`config.mk`:
```
export PLATFORM = asap7
export DESIGN_NAME = slt_arbiter
export DESIGN_NICKNAME = d
export VERILOG_FILES = /design/src/rtl/slt_arbiter_pkg.sv /design/src/rtl/slt_cmp.sv /design/src/rtl/slt_arbiter.sv
export SDC_FILE = /design/constraint.sdc
export NUM_CORES = 1
export LEC_CHECK = 0
export BUFFER_PORTS_ARGS = -buffer_cell BUFx2_ASAP7_75t_R
export CAP_MARGIN = 0
export CELL_PAD_IN_SITES_DETAIL_PLACEMENT = 2
export CELL_PAD_IN_SITES_GLOBAL_PLACEMENT = 2
export CORE_MARGIN = 2
export CORE_UTILIZATION = 30
export CORNER = BC
export CTS_CLUSTER_SIZE = 8
export DETAILED_ROUTE_END_ITERATION = 6
export PLACE_DENSITY = 0.74
export SETUP_SLACK_MARGIN = 2.0
export SYNTH_ARGS = -nofsm -noshare
export SYNTH_HDL_FRONTEND = slang
export SYNTH_SLANG_ARGS = --single-unit
```
`constraint.sdc`:
```
# times in ps, capacitances in fF
create_clock -name clk -period 230 [get_ports clk]
set_clock_uncertainty 10 [all_clocks]
set_input_delay 23 -clock clk [delete_from_list [all_inputs] [get_ports clk]]
set_output_delay 23 -clock clk [all_outputs]
set_load 5 [all_outputs]
```
`src/rtl/slt_arbiter_pkg.sv`:
```
// Shared types and constants for the two-requester set-less-than arbiter.
package slt_arbiter_pkg;

    typedef enum logic [1:0] {
        IDLE    = 2'd0,
        COMPUTE = 2'd1,
        RESP    = 2'd2
    } state_t;

    localparam logic CMP_SLT   = 1'b0;
    localparam logic CMP_SLTU  = 1'b1;
    localparam int   DEFAULT_N = 32;

endpackage

```
`src/rtl/slt_cmp.sv`:
```
// Combinational set-less-than comparator, signed or unsigned per uns.
module slt_cmp
    import slt_arbiter_pkg::*;
#(
    parameter int N = DEFAULT_N
) (
    input  logic [N-1:0] x,
    input  logic [N-1:0] y,
    input  logic         uns,
    output logic         lt
);

    logic mag_lt;

    assign mag_lt = (x < y);

    // With differing sign bits the negative operand (MSB set) is the smaller one.
    always_comb begin
        lt = mag_lt;
        if (uns == CMP_SLT && x[N-1] != y[N-1]) begin
            lt = x[N-1];
        end
    end

endmodule

```
`src/rtl/slt_arbiter.sv`:
```
// Round-robin arbiter sharing one SLT/SLTU comparator between two requesters.
//
//   state   | meaning
//   IDLE    | waiting for a request; grants one requester per cycle
//   COMPUTE | comparator evaluates the latched operands
//   RESP    | result held on rsp_* until rsp_ready
module slt_arbiter
    import slt_arbiter_pkg::*;
#(
    parameter int N = DEFAULT_N
) (
    input  logic         clk,
    input  logic         reset_n,
    input  logic         r0_valid,
    input  logic         r1_valid,
    output logic         r0_ready,
    output logic         r1_ready,
    input  logic [N-1:0] r0_x,
    input  logic [N-1:0] r0_y,
    input  logic [N-1:0] r1_x,
    input  logic [N-1:0] r1_y,
    input  logic         r0_uns,
    input  logic         r1_uns,
    output logic         rsp_valid,
    input  logic         rsp_ready,
    output logic         rsp_result,
    output logic         rsp_id,
    output logic         busy
);

    state_t       state, state_nxt;
    logic         last_grant;
    logic         grant0, grant1;
    logic         accept;
    logic [N-1:0] op_x, op_y;
    logic         op_uns;
    logic         cmp_lt;

    always_ff @(posedge clk or negedge reset_n) begin
        if (!reset_n) begin
            state <= IDLE;
        end else begin
            state <= state_nxt;
        end
    end

    // last_grant == 1 means requester 1 was served last, so requester 0 wins a tie.
    always_comb begin
        state_nxt = state;
        r0_ready  = 1'b0;
        r1_ready  = 1'b0;
        grant0    = r0_valid && (!r1_valid || last_grant);
        grant1    = r1_valid && !grant0;
        case (state)
            IDLE: begin
                if (reset_n) begin
                    r0_ready = grant0;
                    r1_ready = grant1;
                    if (grant0 || grant1) begin
                        state_nxt = COMPUTE;
                    end
                end
            end
            COMPUTE: state_nxt = RESP;
            RESP: begin
                if (rsp_ready) begin
                    state_nxt = IDLE;
                end
            end
            default: state_nxt = IDLE;
        endcase
    end

    assign accept    = r0_ready || r1_ready;
    assign rsp_valid = (state == RESP);
    assign busy      = (state != IDLE);

    always_ff @(posedge clk or negedge reset_n) begin
        if (!reset_n) begin
            op_x       <= '0;
            op_y       <= '0;
            op_uns     <= 1'b0;
            rsp_id     <= 1'b0;
            rsp_result <= 1'b0;
            last_grant <= 1'b1;
        end else begin
            if (accept) begin
                op_x       <= r1_ready ? r1_x   : r0_x;
                op_y       <= r1_ready ? r1_y   : r0_y;
                op_uns     <= r1_ready ? r1_uns : r0_uns;
                rsp_id     <= r1_ready;
                last_grant <= r1_ready;
            end
            if (state == COMPUTE) begin
                rsp_result <= cmp_lt;
            end
        end
    end

    slt_cmp #(.N(N)) u_cmp (
        .x   (op_x),
        .y   (op_y),
        .uns (op_uns),
        .lt  (cmp_lt)
    );

endmodule

```
==> results.cfg, run 1 <==
[timing]
setup_viol = 0
layout_min_cycle_time_ps = 226
fin_ws_ps = 3.60
drv_slew = 0
tns_ps = 0
rsz0062_at_grt = yes
relSlewSlack = 0.655
fin_crit_sh = 0.984
worst_pin_slew_ps = 110
max_freq_mhz = 4420
hold_violations = 0

[power_and_ir_drop]
peakVddDrop_mv = 6.05
powerDensity_mw_per_mm2 = 28400
power_leakage_nw = 44.8
finalPower_mw = 2.63

[floorplanning]
die_h_um = 18.5
coreArea_um2 = 206
rows = 53
dieArea_um2 = 341
ios = 141
die_x_um = 18.5
start_util = 0.305

[yosys]
synth_top_area_frac = 0.422
synth_ff_type = DFFASRHQNx1
synth_area_leaders = DFFASRHQNx1 42%, OA22x2 16%, AO21x1 9.9%
synth_area_leader_cell = DFFASRHQNx1
synth_adder_area_share = 0.0104
syn_inst = 428
ys_top_cells_by_count = 71 x AO21x1, 70 x DFFASRHQNx1, 69 x OA22x2
synth_comb_area_leader = compound AO/OA/AOI/OAI gates
yosysWarningCount = 1
netlist_area_um2 = 62.9
avgSynthCellArea_um2 = 0.147
async_flop_share = 1.00
synth.most_common_cell = AO21x1
yosysSeqAreaShare = 0.422
synth-xor-area-share = 0.0417
post_synth_and_or_nand_nor_area_fraction = 0.131
ys_ff_latch = 70
synth_compound_area_frac = 0.331
ys_types = 33

[global_routing]
grt_max_degree = 71
gr-total-overflow = 0
grt_pass1_wl_mm = 2.96
grt_usage = 0.0663
grt_pass1_vias = 5834

[cts]
cts_root_buf = BUFx4
cts_tree = built
cts_htree_levels = 3
clk_latency_ps = 48
clk_pin_slew_worst_paths_ps = 17
clockBufferDepth = 2
cts_buffers = 9
cts.sinks = 70

[placement]
hpwlAfterDp_mm = 1.33
place_ws_ps = 6.60
port_buffers = 140
gp_congestion = 0.537

[setup_path]
crit_buf_inv = 0
worstSetupPathType = reg -> reg
cpPeakStageDelay_ps = 49
cp-end-kind = flip-flop
critPathRequiredTime_ps = 254
cp.arrival_ps = 250
slowest_stage = DFFASRHQNx1
startpoint_type = flip-flop
critPathMaxFanout = 2
cpMostUsedCell = OA211x2
critPathTopFamily = compound AO/OA/AOI/OAI gates
path_cells = XNOR2x1 > OA211x2 > OA211x2 > OA211x2 > OAI21x1 > AND3x1 > AO221x2

[detailed_routing]
detail-route-antenna-nets = 0
wl_per_cell_um = 2.13
wl_mm = 1.90
drt_iter0_drc = 89
routed_via_density = 6.13
vias = 5490
route.detailed.drc = 0
drt_pass1_iterations = 4

[final_layout]
multi_input_area_um2 = 32.5
diodes = 0
area.sequential_um2 = 26.5
nets = 919
fillers = 1389
area_growth_pct = 47.2
layout-drive-gt1-share = 0.549

[status]
status = finished, final reports clean

[run]
drv_cap = 0

[worst_hold_path]
min_path_type = in -> reg
==> final timing paths <==
check / cells after the start / slack (ps) / start / endpoint
worst max-delay path: 7 / 4 / op_x[14] / rsp_result
worst min-delay path: 5 / 4 / rsp_ready / state[1]
worst max register to register: 7 / 4 / op_x[14] / rsp_result
worst min register to register: 1 / 31 / rsp_id / rsp_id
max in group asynchronous: 4 / 143 / reset_n / last_grant
min in group asynchronous: 4 / 7 / reset_n / op_x[8]
==> metrics by stage <==
| stage | hold slack, ps | cell area (µm²) | instances | utilization |
|---|---|---|---|---|
| 6_report | 3.66 | 92.6 | 895 | 0.449 |
| 5_1_grt | 1.72 | 92.6 | 895 | 0.449 |
| 4_1_cts | 1.29 | 91.5 | 887 | 0.443 |
| 3_5_place_dp | 29.5 | 79.8 | 737 | 0.387 |
| 3_3_place_gp | 29.1 | 79.8 | 737 | 0.387 |
| 2_1_floorplan | -12.8 | 65.9 | 497 | - |
==> routing by layer <==
metal	share of wire	GRT usage	wire length [µm]	vias to the layer above
M6	0	0	0	0
M7	0	0	0	-
M2	0.35	0.126	667	2986
M1	-	-	-	2152
M5	0.064	0.0309	121	0
M3	0.51	0.141	972	252
M4	0.075	0.0248	142	100
==> worst reg2reg max path: stages, from the launching register on <==
cell	delay, ps
DFFASRHQNx1	49
XNOR2x1	18
OA211x2	29
OA211x2	29
OA211x2	29
OAI21x1	10
AND3x1	19
AO221x2	20
==> state kept, by name, summed over array words and instances, names as in the netlist <==
register / flops
op_x: 32
last_grant: 1
op_uns: 1
state: 2
rsp_result: 1
rsp_id: 1
op_y: 32
==> kinds of logic (layout without fill, tap and decap cells) <==
group / count (synthesis) / in the layout
DFF: 70 / 70
xor gates and xnor gates: 16 / 16
and+or+nand+nor: 91 / 91
buffers and inverters: 69 / 361
other: 1 / 70
adders and majority gates: 5 / 5
AOI/OAI and AO/OA: 176 / 176
==> power by group <==
part | total (mW) | leakage [nW] | internal [mW] | switching, mW
combinational | 1.37 | 35.4 | 0.797 | 0.572
clock | 0.353 | 1.48 | 0.186 | 0.166
sequential | 0.911 | 7.93 | 0.708 | 0.203
==> what timing repair did <==
action	in CTS	in global routing
hold buffers	133	1
endpoints found under the hold margin	135	10
gates cloned	0	2
setup buffers	1	5
setup endpoints to repair	1	2
pin swaps	0	6
resized for setup	4	5
==> cells in the final DEF (no fill, tap or decap), drive strengths merged, types with 4 or more instances in the layout <==
master and count:
AND2 4, AO21 71, AO22 5, BUF 319, DFFASRHQN 70, INV 42, MAJ 5, NAND2 9
NOR2 66, OA211 12, OA22 69, OAI21 7, TIEHI 70, XNOR2 11, XOR2 5
==> layout make-up <==
class | instances | area share
clock buffers | 14 | 0.0184
flip-flops and latches | 70 | 0.287
clock inverters | 2 | 0.00157
multi-input cells | 288 | 0.351
tie cells | 70 | 0.0331
well taps | 106 | 0.0334
inverters | 40 | 0.0200
repair buffers | 305 | 0.256
Power figures use the tool's default switching activity.
==> run 2, diff against run 1 <==
- CELL_PAD_IN_SITES_DETAIL_PLACEMENT: 2 -> 1
- CELL_PAD_IN_SITES_GLOBAL_PLACEMENT: 2 -> 1
- PLACE_DENSITY: 0.74 -> not set
- PLACE_DENSITY_LB_ADDON: not set -> 0.1
==> run 2 against run 1 <==
Compared with the run above:
- sequential share of layout area about the same
- sequential power decreased by 0.7%
- non-clock buffer count increased by 2
- flip-flop and latch count unchanged
- worst setup slack improved by 3.0 ps
- critical path depth unchanged
- via count decreased by 0.53%
- final cell count increased by 0.22%
- fmax increased by 1.3%
- global-route usage decreased by 0.61 points
==> results.cfg, run 2 (synthesis results as in run 1) <==
[detailed_routing]
wl_per_cell_um = 1.93
wl_mm = 1.74
routed_via_density = 6.09
drt_iter0_drc = 97
wl_m2_um = 686
m4RoutedLength_um = 161
detail-route-antenna-nets = 0
route.detailed.drc = 0
vias = 5461
drt_pass1_iterations = 4
wl_m3_um = 776

[final_layout]
area_growth_pct = 47.2
nets = 921
diodes = 0
instances_no_fill = 897
reg_top3 = op_x x32, op_y x32, state x2
final_common_cell = BUFx2
fillers = 1421
layout-drive-gt1-share = 0.550
layout_common_cells = 274 x BUFx2, 71 x AO21x1, 70 x DFFASRHQNx1, 70 x TIEHIx1, 69 x OA22x2

[floorplanning]
coreArea_um2 = 206
die_x_um = 18.5
rows = 53
ios = 141
start_util = 0.305
die_h_um = 18.5
dieArea_um2 = 341

[power_and_ir_drop]
switchingPower_uw = 931
peakVddDrop_mv = 5.98
p_int_mw = 1.71
p_sw_frac = 0.353
p_seq_frac = 0.343
clkPwrFrac = 0.144
combPwrFrac = 0.513
finalPower_mw = 2.64
powerDensity_mw_per_mm2 = 28500
power_leakage_nw = 44.8

[placement]
placed_cells = 739
gp_congestion = 0.534
port_buffers = 140
hpwlAfterDp_mm = 1.26

[timing]
layout_min_cycle_time_ps = 223
fin_crit_sh = 0.971
rsz0062_at_grt = yes
tns_ps = 0
drv_slew = 0
setup_viol = 0
hold_violations = 0
worst_pin_slew_ps = 114
max_freq_mhz = 4480
relSlewSlack = 0.643

[setup_path]
rr_endpoint = rsp_result
rrSetupSlack_ps = 7
reg2reg_depth = 7
critPathMaxFanout = 2
reg2reg_from = op_y[15]
critPathCapture = rsp_result
cp.arrival_ps = 248
worstSetupPathType = reg -> reg
critPathRequiredTime_ps = 254
startpoint_type = flip-flop
critPathLaunch = op_y[15]
cp-end-kind = flip-flop

[global_routing]
gr-total-overflow = 0
grt_max_degree = 71
grt_pass1_wl_mm = 2.71
grt_pass1_vias = 5528
grt_usage = 0.0603

[cts]
cts_root_buf = BUFx4
clk_pin_slew_worst_paths_ps = 18
clk_latency_ps = 48
clockBufferDepth = 2
cts_htree_levels = 3
cts.sinks = 70
cts_tree = built
cts_buffers = 9

[run]
drv_cap = 0

[worst_hold_path]
hold_depth = 4
min_path_type = in -> reg

[status]
status = finished, final reports clean
==> run 2: cell types whose count changed in the layout (fill, tap and decap cells not counted), sizes merged <==
cell  previous run  this run
INV             42        43
BUF            319       320
==> run 2: routing by layer <==
metal / global-route usage / vias up / share of wire
M1: - / 2153 / -
M2: 0.125 / 2971 / 0.40
M3: 0.113 / 247 / 0.45
M4: 0.0346 / 88 / 0.093
M5: 0.0235 / 2 / 0.063
M6: 0 / 0 / 0
M7: 0 / - / 0
==> run 2: critical path: stages, from the launching register on <==
cell and delay, ps:
DFFASRHQNx1 49, XNOR2x1 18, OA211x2 29, OA211x2 28, OA211x2 28, OAI21x1 10
AND3x1 18, AO221x2 20
==> run 2: what timing repair did <==
action,CTS,global route
endpoints found under the hold margin,135,9
resized for setup,5,3
endpoints found under the setup margin,1,2
gates cloned,0,2
setup buffers,1,4
hold buffers,133,2
pin swaps,0,4
==> run 2: worst min path at each step <==
stage                  start  slack (ps)    endpoint
floorplan            reset_n         -13  last_grant
finish              r0_y[20]           3    op_y[20]
global route         r0_y[1]        0.09     op_y[1]
CTS                  reset_n         0.7     op_x[8]
detailed placement    rsp_id          29      rsp_id
global placement      rsp_id          29      rsp_id
==> run 2: metrics by stage <==
step / hold WS (ps) / utilization / area [µm²] / setup slack, ps
final: 3.44 / 0.449 / 92.6 / 6.59
after global placement: 28.7 / 0.386 / 79.6 / 12.0
after detailed placement: 28.8 / 0.386 / 79.6 / 9.33
after global routing: 0.0905 / 0.449 / 92.6 / 0.579
after floorplan: -12.8 / - / 65.9 / 8.47
after CTS: 0.721 / 0.444 / 91.6 / 2.02
==> run 2: layout make-up <==
| cell class | instances | area (µm²) | area share |
|---|---|---|---|
| multi-input cells | 288 | 32.5 | 0.351 |
| flip-flops and latches | 70 | 26.5 | 0.287 |
| repair buffers | 307 | 23.5 | 0.254 |
| well taps | 106 | 3.09 | 0.0334 |
| tie cells | 70 | 3.06 | 0.0331 |
| inverters | 40 | 1.85 | 0.0200 |
| clock buffers | 13 | 1.79 | 0.0194 |
| clock inverters | 3 | 0.262 | 0.00283 |
==> run 2: power by group through the flow <==
stage                     clock network, mW  logic [mW]  registers (mW)
after global placement                    0        1.24           0.915
after detailed placement                  0        1.24           0.919
after floorplan                           0       0.992           0.920
after global routing                  0.403        1.42           0.920
final                                 0.380        1.36           0.905
after CTS                             0.389        1.35           0.907
